### src/rtl/vstu_bresp_tracker.sv
// rtl/vstu_bresp_tracker.sv - per-instruction B-response commit tracker with AW credit
// Retires each vector store once all of its declared AXI bursts have been B-acked.
module vstu_bresp_tracker #(
    parameter int QueueDepth     = 4,
    parameter int IdWidth        = 3,
    parameter int BurstCntWidth  = 16,
    parameter int MaxOutstanding = 8
) (
    input  logic                     clk_i,
    input  logic                     rst_ni,
    input  logic                     insn_valid_i,
    output logic                     insn_ready_o,
    input  logic [IdWidth-1:0]       insn_id_i,
    input  logic [BurstCntWidth-1:0] insn_nbursts_i,
    input  logic                     aw_fire_i,
    output logic                     aw_credit_o,
    input  logic                     b_valid_i,
    input  logic [1:0]               b_resp_i,
    output logic                     b_ready_o,
    output logic                     done_valid_o,
    output logic [IdWidth-1:0]       done_id_o,
    output logic                     done_err_o,
    output logic                     store_pending_o,
    output logic                     proto_err_o
);

    localparam int PtrW = $clog2(QueueDepth);
    localparam int CntW = PtrW + 1;
    localparam int OutW = $clog2(MaxOutstanding + 1);
    localparam logic [CntW-1:0] CntFull = CntW'(QueueDepth);
    localparam logic [OutW-1:0] OutMax  = OutW'(MaxOutstanding);

    logic [IdWidth-1:0]       id_q  [QueueDepth];
    logic [IdWidth-1:0]       id_d  [QueueDepth];
    logic [BurstCntWidth-1:0] rem_q [QueueDepth];
    logic [BurstCntWidth-1:0] rem_d [QueueDepth];
    logic                     err_q [QueueDepth];
    logic                     err_d [QueueDepth];

    logic [PtrW-1:0]    rd_ptr_q, rd_ptr_d;
    logic [PtrW-1:0]    wr_ptr_q, wr_ptr_d;
    logic [CntW-1:0]    count_q, count_d;
    logic [OutW-1:0]    outstanding_q, outstanding_d;
    logic               proto_err_q, proto_err_d;
    logic               done_valid_q, done_valid_d;
    logic [IdWidth-1:0] done_id_q, done_id_d;
    logic               done_err_q, done_err_d;

    logic                     empty;
    logic [BurstCntWidth-1:0] head_rem;
    logic                     accept;
    logic                     b_fire;
    logic                     retire;
    logic                     resp_err;

    assign empty           = (count_q == '0);
    assign head_rem        = rem_q[rd_ptr_q];
    assign insn_ready_o    = (count_q != CntFull);
    assign b_ready_o       = !empty && (head_rem != '0);
    assign aw_credit_o     = (outstanding_q < OutMax);
    assign store_pending_o = !empty;
    assign proto_err_o     = proto_err_q;
    assign done_valid_o    = done_valid_q;
    assign done_id_o       = done_id_q;
    assign done_err_o      = done_err_q;

    assign accept   = insn_valid_i && insn_ready_o;
    assign b_fire   = b_valid_i && b_ready_o;
    // SLVERR and DECERR are the only failing responses; OKAY/EXOKAY both succeed.
    assign resp_err = (b_resp_i == 2'b10) || (b_resp_i == 2'b11);
    assign retire   = !empty && ((head_rem == '0) ||
                                 (b_fire && (head_rem == BurstCntWidth'(1))));

    always_comb begin
        id_d          = id_q;
        rem_d         = rem_q;
        err_d         = err_q;
        rd_ptr_d      = rd_ptr_q;
        wr_ptr_d      = wr_ptr_q;
        count_d       = count_q;
        outstanding_d = outstanding_q;
        proto_err_d   = proto_err_q;
        done_valid_d  = retire;
        done_id_d     = done_id_q;
        done_err_d    = done_err_q;

        if (b_fire) begin
            rem_d[rd_ptr_q] = head_rem - BurstCntWidth'(1);
            err_d[rd_ptr_q] = err_q[rd_ptr_q] | resp_err;
        end

        // A full queue blocks accept, so the write slot never aliases the live head.
        if (accept) begin
            id_d[wr_ptr_q]  = insn_id_i;
            rem_d[wr_ptr_q] = insn_nbursts_i;
            err_d[wr_ptr_q] = 1'b0;
            wr_ptr_d        = wr_ptr_q + PtrW'(1);
        end

        if (retire) begin
            rd_ptr_d   = rd_ptr_q + PtrW'(1);
            done_id_d  = id_q[rd_ptr_q];
            done_err_d = err_q[rd_ptr_q] | (b_fire & resp_err);
        end

        case ({accept, retire})
            2'b10:   count_d = count_q + CntW'(1);
            2'b01:   count_d = count_q - CntW'(1);
            default: count_d = count_q;
        endcase

        if (aw_fire_i && !aw_credit_o) begin
            proto_err_d = 1'b1;
        end
        case ({aw_fire_i, b_fire})
            2'b10: begin
                if (aw_credit_o) begin
                    outstanding_d = outstanding_q + OutW'(1);
                end
            end
            2'b01: begin
                if (outstanding_q == '0) begin
                    proto_err_d = 1'b1;
                end else begin
                    outstanding_d = outstanding_q - OutW'(1);
                end
            end
            default: outstanding_d = outstanding_q;
        endcase
    end

    always_ff @(posedge clk_i or negedge rst_ni) begin
        if (!rst_ni) begin
            for (int i = 0; i < QueueDepth; i++) begin
                id_q[i]  <= '0;
                rem_q[i] <= '0;
                err_q[i] <= 1'b0;
            end
            rd_ptr_q      <= '0;
            wr_ptr_q      <= '0;
            count_q       <= '0;
            outstanding_q <= '0;
            proto_err_q   <= 1'b0;
            done_valid_q  <= 1'b0;
            done_id_q     <= '0;
            done_err_q    <= 1'b0;
        end else begin
            id_q          <= id_d;
            rem_q         <= rem_d;
            err_q         <= err_d;
            rd_ptr_q      <= rd_ptr_d;
            wr_ptr_q      <= wr_ptr_d;
            count_q       <= count_d;
            outstanding_q <= outstanding_d;
            proto_err_q   <= proto_err_d;
            done_valid_q  <= done_valid_d;
            done_id_q     <= done_id_d;
            done_err_q    <= done_err_d;
        end
    end

endmodule
### config.mk
export PLATFORM = asap7
export DESIGN_NAME = vstu_bresp_tracker
export DESIGN_NICKNAME = d
export VERILOG_FILES = /design/src/rtl/vstu_bresp_tracker.sv
export SDC_FILE = /design/constraint.sdc
export NUM_CORES = 1
export LEC_CHECK = 0
export ABC_CLOCK_PERIOD_IN_PS = 573
export BUFFER_PORTS_ARGS = -buffer_cell BUFx2_ASAP7_75t_R
export CORE_MARGIN = 1
export CORE_UTILIZATION = 40
export CORNER = BC
export CTS_BUF_LIST = BUFx16f_ASAP7_75t_R
export DETAILED_ROUTE_END_ITERATION = 7
export HOLD_SLACK_MARGIN = 6.0
export PLACE_DENSITY = 0.55
export SLEW_MARGIN = 20
export SYNTH_ARGS = -nofsm -noshare
export SYNTH_HDL_FRONTEND = slang
export SYNTH_SLANG_ARGS = --single-unit
### constraint.sdc
# times in ps, capacitances in fF
create_clock -name clk_i -period 573 [get_ports clk_i]
set_input_delay 114.6 -clock clk_i [delete_from_list [all_inputs] [get_ports clk_i]]
set_output_delay 114.6 -clock clk_i [all_outputs]
set_load 1 [all_outputs]
=== Word-level counts from Yosys, hierarchy flattened ===
Cells that the tools add are included.

* Bits in latches: 0
* Output and inout bits: 10
* ROM bits: 0
* Memories kept: 0
* Register bits after elaboration: 97
* Bits of input ports: 26
* Memory bits (writable): 0
* Word-level logic and storage cells: 102

* Bitwise logic cells: 7
* Multiply operators: 0
* Order comparisons: 5
* Reductions and logical operators: 19
* Shift-type cells: 0
* Add/subtract/negate cells: 7
* Eq/ne operators: 10
* Div/mod/pow operators: 0
* Mux-type cells: 34

{| class="wikitable"
|+ Operators by type and width
! kind !! count
|-
| bitwise mux 64 bit || 2
|-
| 2-to-1 mux 64 bit || 2
|-
| demux 16 bit (select 2 bit) || 2
|-
| 2-to-1 mux 16 bit || 4
|-
| binary-select mux 16 bit (select 2 bit) || 1
|-
| equality test 16 x 1 -> 1 bit, second input constant || 1
|-
| zero test 16 bit || 1
|-
| 2-to-1 mux 4 bit || 4
|-
| nonzero test 16 bit || 1
|-
| subtractor 16 x 1 -> 16 bit, second input constant || 1
|-
| bitwise mux 12 bit || 1
|-
| 2-to-1 mux 3 bit || 3
|-
| equality test 2 bit, second input constant || 4
|-
| logical AND 1 bit || 8
|-
| one-hot mux 4 bit (2 select lines) || 1
|-
| 2-to-1 mux 1 bit || 7
|-
| binary-select mux 3 bit (select 2 bit) || 1
|-
| demux 3 bit (select 2 bit) || 1
|-
| >= comparator 3 bit, second input constant || 2
|-
| less-than comparator 3 x 1 -> 1 bit, second input constant || 2
|-
| inverter 2 -> 3 bit || 2
|-
| one-hot mux 3 bit (2 select lines) || 1
|-
| adder 2 x 1 -> 2 bit, second input constant || 2
|-
| adder 4 x 1 -> 4 bit, second input constant || 1
|-
| other kinds (20) || 27
|}

=== Longest topological paths before layout ===
Gate-level depths: netlist (run 1).

* Depth in word-level cells: 12
* Mapped depth: 16
* Gate-level depth less buffers: 11

=== Worst setup path after synthesis (run 1) ===
OpenSTA, ideal clock, no wires.

* Path type: reg2out
* From: reg rd_ptr_q[1]
* To: out b_ready_o
* Required time: 458.4 ps
* Cell stages (with the launch flop): 10
* Path slack: 212.0 ps
* Arrival time: 246.4 ps
* Path through: DFFASRHQNx1 -> INVx2 -> BUFx2 -> OA211x2 -> OR4x1 -> OR5x1 -> BUFx3 -> OR3x1 -> BUFx6f -> AND2x2

* Cells in the longest elaborated chain, start to end: 6

{| class="wikitable"
|+ Ends and longest elaborated chain
! what !! line !! RTL
|-
| from (decl) || 40 || <nowiki>logic [PtrW-1:0] rd_ptr_q, rd_ptr_d;</nowiki>
|-
| from (signal assigned) || 151 || <nowiki>rd_ptr_q <= rd_ptr_d;</nowiki>
|-
| inverter 2 -> 3 bit (implied by the code) || 57 || <nowiki>assign head_rem = rem_q[rd_ptr_q];</nowiki>
|-
| binary-select mux 16 bit (select 2 bit) || 57 ||
|-
| 2-to-1 mux 16 bit (implied by the code) (2 in series) || 57 ||
|-
| nonzero test 16 bit || 59 || <nowiki>assign b_ready_o = !empty && (head_rem != '0);</nowiki>
|-
| logical AND 1 bit || 59 ||
|-
| to (decl) || 19 || <nowiki>output logic b_ready_o,</nowiki>
|}

No other way between the ends. The select of a mux whose other input is x is not followed.

=== Final worst setup path (run 1) ===
* From: reg rd_ptr_q[0]
* To: out b_ready_o

Same word-level chain as after synthesis.

==> results.md, run 1 <==
- Post-Syn Area: roughly 92 sq um
- Die X-Extent: around 17 um
- Die area: 294 sq um
- Hold Buf Count CTS: 0
- I/O pin cnt: 36
- Mapped Cells: 690
- Final TNS setup: 0 ps
- Die Ht: between 15 and 20 um
- Synth Register Bits: 97
- Slew HR: 30.1%
- Core area: ~220 sq um
- H-tree Lvls: 3
- DRT Wirelength: 2.25 mm
- Final setup viols: 0
- CTS Buffer Depth: 2
- Adder-cell share of the synthesized area: 0.222%
- Status: completed
- Placed Area: approximately 98 sq um
- Dpl hpwl: about 1.3 mm
- CP max FO: 76
- CTS tree: done
- Vias in the first global route: 6189
- Via density: between 7 and 8
- Row count: 55
- CTS root buffer: BUFx16f
- Worst endpoint required time: about 460 ps
- Layout Nets: between 800 and 900
- Post-synthesis sequential area ratio: ~40%
- Peak VDD IR: 0.00353 V
- Hold WC Path Type: reg -> reg
- Simple-gate area share of the yosys netlist: about a quarter
- DRT Pass-1 Iters: 4
- Compound-Gate Fraction of Synth Area: between 20% and 30%
- Clock Latency Late Sink: between 30 and 40 ps
- First-pass GRT wire length: between 3 and 4 mm
- Share of layout cells above drive strength 1: ~29%
- Synth cell types: 38
- CP startpoint kind: register
- Final Hold Viols: 0
- Layout Skew: 4.74 ps
- CP endpoint kind: output pin
- Leakage: 0.0539 uW
- Yosys warns: 1
- Predominant post-synthesis flop cell: DFFASRHQNx1
- Mapped Avg Cell Area: 0.133 sq um
- Largest net degree at the start of global routing: 77
- P per Cell Area: 13700 nW/um^2
- Grt total ovfl: 0
- Final min period: 519 ps
- Num CTS Buffers: 9
- Post-route antenna net violation count: 0
- Async SR Flop Fraction: between 90% and 100%
- XOR/XNOR share of the synthesized area: under 10%
- DRC Markers: 0
- Post-DR wirelength/cell: 2.50 um
- Gr usage total: under 10%
- Post-CTS sizing: 0
- Cell depth of the worst hold path: 1
- Setup Fix Bufs, Post-CTS: 0
- WP data arrival: between 400 and 500 ps
- Register-to-Register Path Depth: 13
- Design area: 101 sq um
- Final period util: around 90%
- Max Freq: ~1900 MHz
- Inserted Diodes: 0
- Pin slew with the least headroom to its limit: ~220 ps
- Starting DRT DRC Count: about 150
- Max Transition Viols Final: 0
- Critical path class: reg -> out
- Largest family of logic cells by synthesized area: simple AND/OR/NAND/NOR gates
- Via count: roughly 7000
- Max cap viols: 0
- RSZ-0062 raised after global routing: false
- Initial Utilization: between 40% and 50%
- Layout area overhead: 10.4%
- GPL Wtd Cong: around 0.56
- Clock net sink count: between 90 and 100
- Port-buffer cells: 34
- Clock transition at path regs: about 10 ps
-- flip-flops by register name (all words and copies together) (netlist names) --
signal	count
rem_q	64
id_q	12
err_q	4
outstanding_q	4
count_q	3
done_id_o	3
rd_ptr_q	2
wr_ptr_q	2
done_err_o	1
done_valid_o	1
proto_err_o	1
-- cells in the final DEF, fill, tap and decap left out, types with 2 or more instances in the layout --
cell,n
INVx5,2
BUFx16f,9
BUFx3,3
AO211x2,3
AOI21x1,8
AOI211x1,5
OR5x1,2
OA211x2,92
AO221x1,3
NAND2x2,4
INVx1,100
AO21x1,27
XNOR2x1,2
OA21x2,15
AND2x2,14
OR3x1,108
BUFx2,34
AND3x1,27
OR2x2,18
DFFASRHQNx1,97
OAI21x1,3
OAI22x1,2
OA31x2,8
OR4x1,7
INVx3,3
NOR2x1,21
INVx2,2
NAND2x1,44
XNOR2x2,19
TIEHIx1,97
-- cells in the mapped netlist, types with 4 or more instances --
| cell | instances | area, sq um |
|---|---|---|
| AOI21x1 | 8 | 0.933 |
| DFFASRHQNx1 | 97 | 36.8 |
| OA211x2 | 92 | 10.7 |
| AND2x2 | 14 | 1.22 |
| BUFx2 | 35 | 2.55 |
| NAND2x2 | 4 | 0.583 |
| OR3x1 | 108 | 9.45 |
| OR2x2 | 18 | 1.57 |
| AOI211x1 | 5 | 0.875 |
| NOR2x1 | 21 | 1.84 |
| AND3x1 | 27 | 2.36 |
| OR4x1 | 7 | 0.714 |
| BUFx6f | 4 | 0.583 |
| XNOR2x2 | 19 | 3.05 |
| NAND2x1 | 44 | 3.85 |
| INVx1 | 100 | 4.37 |
| AO21x1 | 27 | 2.36 |
| OA21x2 | 15 | 1.53 |
| OA31x2 | 8 | 1.75 |
| BUFx3 | 8 | 0.700 |
-- report_power, final --
group | switching [uW] | leakage, uW | internal [uW]
logic | 300 | 0.0389 | 339
registers | 72.4 | 0.0116 | 420
clock network | 112 | 0.00334 | 149
-- layout make-up --
class	instances	area, sq um
timing repair buffer	38	2.89
clock buffer	9	2.89
inverter	101	4.43
fill	1213	123
multi-input combinational	441	46.5
tie	97	4.24
clock inverter	7	0.569
tap	110	3.21
sequential	97	36.8
-- logic make-up after synthesis --
| kind of cell | Yosys count |
|---|---|
| AOI/OAI and AO/OA | 169 |
| xor gates and xnor gates | 22 |
| adders and majority gates | 1 |
| buffers and inverters | 151 |
| DFF | 97 |
| other | 1 |
| and+or+nand+nor | 249 |
-- layer usage --
layer  vias to the layer above  wire length [um]  global-route usage [%]
M7                           -                 0                       0
M6                           0                 0                       0
M5                           0                42                    2.22
M4                          44               184                    1.48
M3                         450              1140                    18.8
M2                        4042               880                    22.0
M1                        2459                 -                       -
-- worst max-delay path, cell delays in order, from the launching register on --
cell and delay [ps]:
DFFASRHQNx1 42, BUFx6f 35, INVx1 64, AOI211x1 23, OR4x2 45, OR5x1 31
BUFx3 26, OR3x1 52, AND2x2 26, BUFx2 14
-- path summary, 6_finish.rpt --
path	slack, ps	endpoint	startpoint
worst max-delay path	54	b_ready_o	rd_ptr_q[0]$_DFFE_PN0P_
worst min-delay path	43	outstanding_q[3]$_DFFE_PN0P_	outstanding_q[1]$_DFFE_PN0P_
max in group asynchronous	366	rem_q[57]$_DFF_PN0_	rst_ni
worst max register to register	113	outstanding_q[2]$_DFFE_PN0P_	rd_ptr_q[0]$_DFFE_PN0P_
min in group asynchronous	102	rem_q[44]$_DFF_PN0_	rst_ni
worst min register to register	43	outstanding_q[3]$_DFFE_PN0P_	outstanding_q[1]$_DFFE_PN0P_
-- through the flow --
step / std cells / utilization [%] / hold WS, ps / power [uW] / worst slack [ps]
final: 900 / 45.2 / 42.9 / 1390 / 54.2
after detailed placement: 884 / 43.7 / 43.1 / 1130 / 92.9
after floorplan: 786 / - / 39.4 / 1060 / 212
after global placement: 884 / 43.7 / 41.7 / 1120 / 97.8
after CTS: 900 / 45.2 / 43.2 / 1390 / 48.5
after global routing: 900 / 45.2 / 44.4 / 1430 / 38.6
Power figures use the tool's default switching activity.
==> inputs of run 2 (changes only) <==
--- a/config.mk
+++ b/config.mk
@@ -11,9 +11,10 @@
 export CORE_UTILIZATION = 40
 export CORNER = BC
 export CTS_BUF_LIST = BUFx16f_ASAP7_75t_R
+export CTS_CLUSTER_SIZE = 28
 export DETAILED_ROUTE_END_ITERATION = 7
 export HOLD_SLACK_MARGIN = 6.0
-export PLACE_DENSITY = 0.55
+export PLACE_DENSITY = 0.62
 export SLEW_MARGIN = 20
 export SYNTH_ARGS = -nofsm -noshare
 export SYNTH_HDL_FRONTEND = slang
==> run 2 against run 1 <==
Sequential power hardly changed. Final area rose by 0.26%. Largest power group unchanged. Highest routed layer unchanged. Largest cell class unchanged. Critical endpoint unchanged. Register-to-register slack got worse by 2 ps.
==> results.md, run 2 (synthesis gave the netlist of run 1 again) <==
- First-pass GRT wire length: 3.21 mm (-5.6%)
- Slew HR: 33.7% (+3.6 points)
- CP max FO: 76 (unchanged)
- Largest stage delay on the critical path: 63 ps (about the same)
- Setup Fix Bufs, Post-CTS: 0 (unchanged)
- RSZ-0062 raised after global routing: false
- Largest net degree at the start of global routing: 77 (unchanged)
- Sw Ratio: 34.6% (-0.24 points)
- Gr usage total: 8.62% (-0.52 points)
- Worst Slack Setup Final: 49.7 ps (-4.43 ps)
- Critical path's slowest cell: INVx1
- Pin slew with the least headroom to its limit: 212 ps (-11.6 ps)
- DRT Wirelength: 2.10 mm (-6.7%)
- Vias in the first global route: 5985 (-3.3%)
- Commonest non-fill, non-tap cells in the layout: 108 x OR3x1, 100 x INVx1, 97 x DFFASRHQNx1, 97 x TIEHIx1, 92 x OA211x2
- Cell Chain, Critical Path: BUFx6f, INVx1, AOI211x1, OR4x2, OR5x1, BUFx3, OR3x1, AND2x2, BUFx2
- Clock Power Share: 19.2% (+0.4 points)
- Fillers: 1255 (+3.5%)
- Int Pwr: 908 uW (about the same)
- Inserted Diodes: 0 (unchanged)
- Final setup viols: 0 (unchanged)
- Port-buffer cells: 34 (unchanged)
- Hold Buf Count CTS: 0 (unchanged)
- Die X-Extent: 17.2 um (unchanged)
- Critical path class: reg -> out
- Clock Latency Late Sink: 40 ps (about the same)
- Worst endpoint required time: 458 ps (about the same)
- Grt total ovfl: 0 (unchanged)
- Largest regs: rem_q x64, id_q x12
- Hold WC Path Type: reg -> reg
- Final min period: 523 ps (+4.43 ps)
- Post-DR wirelength/cell: 2.33 um (-6.7%)
- Max Transition Viols Final: 0 (unchanged)
- Starting DRT DRC Count: 150 (-1.3%)
- CP endpoint kind: output pin
- Leakage: 0.0539 uW (+0.11%)
- Layout area overhead: 10.7%
- Layout Skew: 4.16 ps (-0.587 ps)
- Sw Pwr: 480 uW (-1.0%)
- Combinational cell fraction of total power: 45.4% (-0.5 points)
- Max FFs per register: 64 (unchanged)
- Row count: 55 (unchanged)
- Post-place setup slack: 91.1 ps (-1.74 ps)
- Die Ht: 17.2 um (unchanged)
- Status: completed
- Layout Nets: 812 (unchanged)
- Core area: 225 sq um (unchanged)
- Via count: 6701 (-4.2%)
- Share of layout cells above drive strength 1: 29.1% (unchanged)
- DRC Markers: 0 (unchanged)
- Clock net sink count: 97 (unchanged)
- Final TNS setup: 0 ps (unchanged)
- CP startpoint kind: register
- P per Cell Area: 13600 nW/um^2 (-0.60%)
- Die area: 294 sq um (unchanged)
- Clock transition at path regs: 12 ps (+2 ps)
- Most flop-heavy register: rem_q
- Dpl hpwl: 1.23 mm (-5.7%)
- CTS tree: done
- CTS Buffer Depth: 2 (unchanged)
- GPL Wtd Cong: 0.537 (-4.5%)
- Share of total power in sequential cells: 35.4% (about the same)
- Max cap viols: 0 (unchanged)
- WP buf/inv: 4 (unchanged)
- Peak VDD IR: 0.00366 V (+3.6%)
- DRT Pass-1 Iters: 5 (+1)
- Final period util: 91.3% (+0.77 points)
- H-tree Lvls: 3 (unchanged)
- Final Hold Viols: 0 (unchanged)
- Post-route antenna net violation count: 0 (unchanged)
- Most common cell after layout, fill and taps aside: OR3x1
- WP data arrival: 409 ps (+4 ps)
- Max Freq: 1910 MHz (-0.85%)
- Initial Utilization: 40.9% (unchanged)
- Post-CTS sizing: 0 (unchanged)
- CTS root buffer: BUFx16f
- Num CTS Buffers: 9 (unchanged)
- Crit-path leading delay family: simple AND/OR/NAND/NOR gates
- I/O pin cnt: 36 (unchanged)
- Via density: 7.45 (-4.2%)
-- run 2: cell types whose count changed in the layout (fill, tap and decap cells not counted), sizes merged --
cell     change
CKINVDC      +1
INV          -1
-- run 2: worst paths after layout --
check / from / end / slack (ps) / depth (start not counted)
max in group asynchronous: rst_ni / rem_q[33]$_DFF_PN0_ / 368 / 2
max reg2reg: rd_ptr_q[0]$_DFFE_PN0P_ / outstanding_q[2]$_DFFE_PN0P_ / 111 / 13
min: outstanding_q[1]$_DFFE_PN0P_ / outstanding_q[3]$_DFFE_PN0P_ / 41 / 1
max: rd_ptr_q[0]$_DFFE_PN0P_ / b_ready_o / 50 / 9
min reg2reg: outstanding_q[1]$_DFFE_PN0P_ / outstanding_q[3]$_DFFE_PN0P_ / 41 / 1
min in group asynchronous: rst_ni / rem_q[44]$_DFF_PN0_ / 99 / 1
-- run 2: cell type report --
class                           instances  area [sq um]  area share, %
Multi-Input combinational cell        441          46.5           45.7
Sequential cell                        97          36.8           36.1
Inverter                              101          4.43           4.36
Tie cell                               97          4.24           4.17
Tap cell                              110          3.21           3.15
Clock buffer                            9          2.89           2.84
Timing Repair Buffer                   38          2.89           2.84
Clock inverter                          7         0.831          0.817
-- run 2: worst register-to-register path: cells and delay by family, from the launching register on --
kind,cells,stage delay [ps]
XOR/XNOR,1,10
AND/OR/NAND/NOR,5,185
flip-flops,1,42
adder cells (fa/ha/maj),1,25
buffers and inverters,4,137
AO/OA/AOI/OAI,2,48
-- run 2: per-stage QoR --
stage          instances  area, sq um  power, uW  util [%]  hold WS (ps)
4_1_cts              900          102       1390      45.3          42.9
5_1_grt              900          102       1430      45.3          44.6
6_report             900          102       1390      45.3          40.9
3_3_place_gp         884         98.0       1120      43.7          42.6
2_1_floorplan        786         96.1       1060         -          39.4
3_5_place_dp         884         98.0       1120      43.7          42.9
-- run 2: routing by layer --
layer	wire length (um)	share of wire [%]	vias up	GRT usage, %
M1	-	-	2460	-
M2	825	39	3856	20.1
M3	1080	52	348	18.3
M4	152	7.3	37	1.60
M5	35	1.7	0	1.79
M6	0	0	0	0
M7	0	0	-	0
-- run 2: power by group through the flow --
| stage | combinational, uW | sequential [uW] | clock (uW) |
|---|---|---|---|
| finish | 630 | 492 | 266 |
| global route | 658 | 498 | 276 |
| CTS | 627 | 492 | 268 |
| floorplan | 572 | 489 | 0 |
| global placement | 622 | 495 | 0 |
| detailed placement | 625 | 497 | 0 |
==> inputs of run 3 (changes only) <==
--- a/config.mk
+++ b/config.mk
@@ -5,7 +5,7 @@
 export SDC_FILE = /design/constraint.sdc
 export NUM_CORES = 1
 export LEC_CHECK = 0
-export ABC_CLOCK_PERIOD_IN_PS = 573
+export ABC_CLOCK_PERIOD_IN_PS = 620
 export BUFFER_PORTS_ARGS = -buffer_cell BUFx2_ASAP7_75t_R
 export CORE_MARGIN = 1
 export CORE_UTILIZATION = 40
==> constraint.sdc (replaced) <==
# times in ps, capacitances in fF
create_clock -name clk_i -period 620 [get_ports clk_i]
set_input_delay 124 -clock clk_i [delete_from_list [all_inputs] [get_ports clk_i]]
set_output_delay 124 -clock clk_i [all_outputs]
set_load 1 [all_outputs]
==> run 3 against run 2 <==
Register-to-register slack better by 42 ps. Final area is 0.93% higher. Clock-buffer cell count stayed put. Power is 6.9% lower. Die area stayed put. Largest power group unchanged. Sequential cell count stayed put. Clock power is 5% lower.
==> results.md, run 3 (synthesis gave the netlist of run 1 again) <==
- Status: completed
- Grt total ovfl: 0 (unchanged)
- DRT Pass-1 Iters: 4 (-1)
- Via density: 7.48 (+0.43%)
- Share of layout cells above drive strength 1: 29.3% (+0.18 points)
- Worst Hold Launch: outstanding_q[1]$_DFFE_PN0P_
- Leakage: 0.0547 uW (+1.4%)
- Dpl hpwl: 1.21 mm (-1.0%)
- Max Freq: around 1900 MHz
- Commonest non-fill, non-tap cells in the layout: 108 x OR3x1, 100 x INVx1, 97 x DFFASRHQNx1, 97 x TIEHIx1, 92 x OA211x2
- Gr usage total: 8.48% (-0.14 points)
- Clock transition at path regs: 11 ps (about the same)
- M4 WL: 175 um (+15%)
- CTS Buffer Depth: 2 (unchanged)
- Final period util: a little under nine tenths
- Cell depth of the worst hold path: 1 (unchanged)
- DRC Markers: 0 (unchanged)
- Inserted Diodes: 0 (unchanged)
- Slew HR: 33.3% (-0.46 points)
- Post-CTS sizing: 0 (unchanged)
- CP startpoint kind: register
- DRT Wirelength: 2.08 mm (-0.53%)
- Worst R2R End: outstanding_q[2]$_DFFE_PN0P_
- Critical path class: reg -> out
- Clock Latency Late Sink: 41 ps (about the same)
- GPL Wtd Cong: 0.542 (+0.89%)
- Die area: 294 sq um (unchanged)
- Clock net sink count: 97 (unchanged)
- Register area: 36.8 sq um (unchanged)
- CTS tree: done
- P per Cell Area: 12600 nW/um^2 (-7.8%)
- Most common cell after layout, fill and taps aside: OR3x1
- Multi-input gate area: 46.5 sq um (unchanged)
- CTS root buffer: BUFx16f
- Worst Slack Setup Final: 84.6 ps (+34.9 ps)
- Fillers: 1176 (-6.3%)
- Vias in the first global route: 5749 (-3.9%)
- Die Ht: 17.2 um (unchanged)
- Final min period: around 540 ps
- Post-place setup slack: 130 ps (+38.4 ps)
- CP endpoint kind: output pin
- Post-route antenna net violation count: 0 (unchanged)
- Reg-to-reg slack, setup: 153 ps (+42 ps)
- Layout Nets: 814 (+0.25%)
- First-pass GRT wire length: 3.15 mm (-1.8%)
- H-tree Lvls: 3 (unchanged)
- Largest net degree at the start of global routing: 77 (unchanged)
- Port-buffer cells: 34 (unchanged)
- Register-to-Register Path Depth: 13 (unchanged)
- Peak VDD IR: 0.00298 V (-19%)
- Most flop-heavy register: rem_q
- Die X-Extent: 17.2 um (unchanged)
- Final setup viols: 0 (unchanged)
- Core area: 225 sq um (unchanged)
- Worst endpoint required time: 496 ps (+38 ps)
- Via count: 6745 (+0.66%)
- WP data arrival: 411 ps (+3 ps)
- RSZ-0062 raised after global routing: false
- Hold Buf Count CTS: 0 (unchanged)
- CP max FO: 76 (unchanged)
- Max cap viols: 0 (unchanged)
- Hold WC Path Type: reg -> reg
- Setup Fix Bufs, Post-CTS: 0 (unchanged)
- M3 WL post-DR: 1.08 mm (-0.65%)
- Layout Skew: 5.28 ps (+1.12 ps)
- Max Transition Viols Final: 0 (unchanged)
- WHS Endpoint: outstanding_q[3]$_DFFE_PN0P_
- Num CTS Buffers: 9 (unchanged)
- Row count: 55 (unchanged)
- Routed M2 length: 793 um (-3.9%)
- Initial Utilization: 40.9% (unchanged)
- Pin slew with the least headroom to its limit: 213 ps (+1.46 ps)
- Starting DRT DRC Count: 126 (-16%)
- Final TNS setup: 0 ps (unchanged)
- Layout area overhead: 11.7%
- Post-layout util: 45.7% (+0.42 points)
- Post-DR wirelength/cell: 2.31 um (-0.75%)
- Worst hold margin: 41.6 ps (+0.637 ps)
- Largest regs: rem_q x64, id_q x12
- Reg-to-Reg Start: rd_ptr_q[0]$_DFFE_PN0P_
- I/O pin cnt: 36 (unchanged)
- Max FFs per register: 64 (unchanged)
- Final Hold Viols: 0 (unchanged)
run 3: cell count changes in the layout (fill, tap and decap cells not counted):
cell / before / now
BUFx12f: 0 / 1
BUFx16f: 9 / 10
CKINVDCx5p33: 1 / 0
CKINVDCx6p67: 0 / 2
INVx2: 2 / 1
INVx3: 1 / 0
INVx4: 2 / 1
INVx5: 2 / 4
run 3: layout make-up:
cell class / count / area share, %
Sequential cell: 97 / 35.8
Clock buffer: 9 / 2.81
Multi-Input combinational cell: 441 / 45.3
Timing Repair Buffer: 40 / 3.38
Inverter: 101 / 4.32
Clock inverter: 7 / 1.16
Tap cell: 110 / 3.12
Tie cell: 97 / 4.13
run 3: worst max path at each step:
| stage | end | cells past startpoint | slack [ps] | from |
|---|---|---|---|---|
| after floorplan | b_ready_o | 9 | 250 | rd_ptr_q[1]$_DFFE_PN0P_ |
| after global placement | b_ready_o | 9 | 130 | rd_ptr_q[0]$_DFFE_PN0P_ |
| after detailed placement | b_ready_o | 9 | 130 | rd_ptr_q[0]$_DFFE_PN0P_ |
| after CTS | b_ready_o | 9 | 84 | rd_ptr_q[0]$_DFFE_PN0P_ |
| after global routing | b_ready_o | 9 | 67 | rd_ptr_q[0]$_DFFE_PN0P_ |
| final | b_ready_o | 9 | 85 | rd_ptr_q[0]$_DFFE_PN0P_ |
run 3: critical path: stages (launching register included):
cell and delay (ps):
DFFASRHQNx1 42, BUFx6f 31, INVx1 64, AOI211x1 23
OR4x2 44, OR5x1 31, BUFx3 26, OR3x1 53
AND2x2 26, BUFx2 14
run 3: routing by layer:
metal / vias to the layer above / GRT usage, % / share of wire [%]
M7: - / 0 / 0
M6: 0 / 0 / 0
M5: 0 / 1.97 / 1.9
M4: 32 / 1.89 / 8.4
M3: 360 / 17.6 / 52
M2: 3890 / 19.8 / 38
M1: 2463 / - / -
run 3: stage by stage:
stage | cell area [sq um] | instances | power, uW
final | 103 | 902 | 1290
after global routing | 103 | 902 | 1330
after CTS | 102 | 900 | 1290
after detailed placement | 98.0 | 884 | 1040
after global placement | 98.0 | 884 | 1030
after floorplan | 96.1 | 786 | 980
run 3: where the power goes:
group	leakage, uW	switching (uW)	internal (uW)	total (uW)
sequential	0.0116	65.7	387	453
clock	0.00356	113	142	254
combinational	0.0395	271	314	585
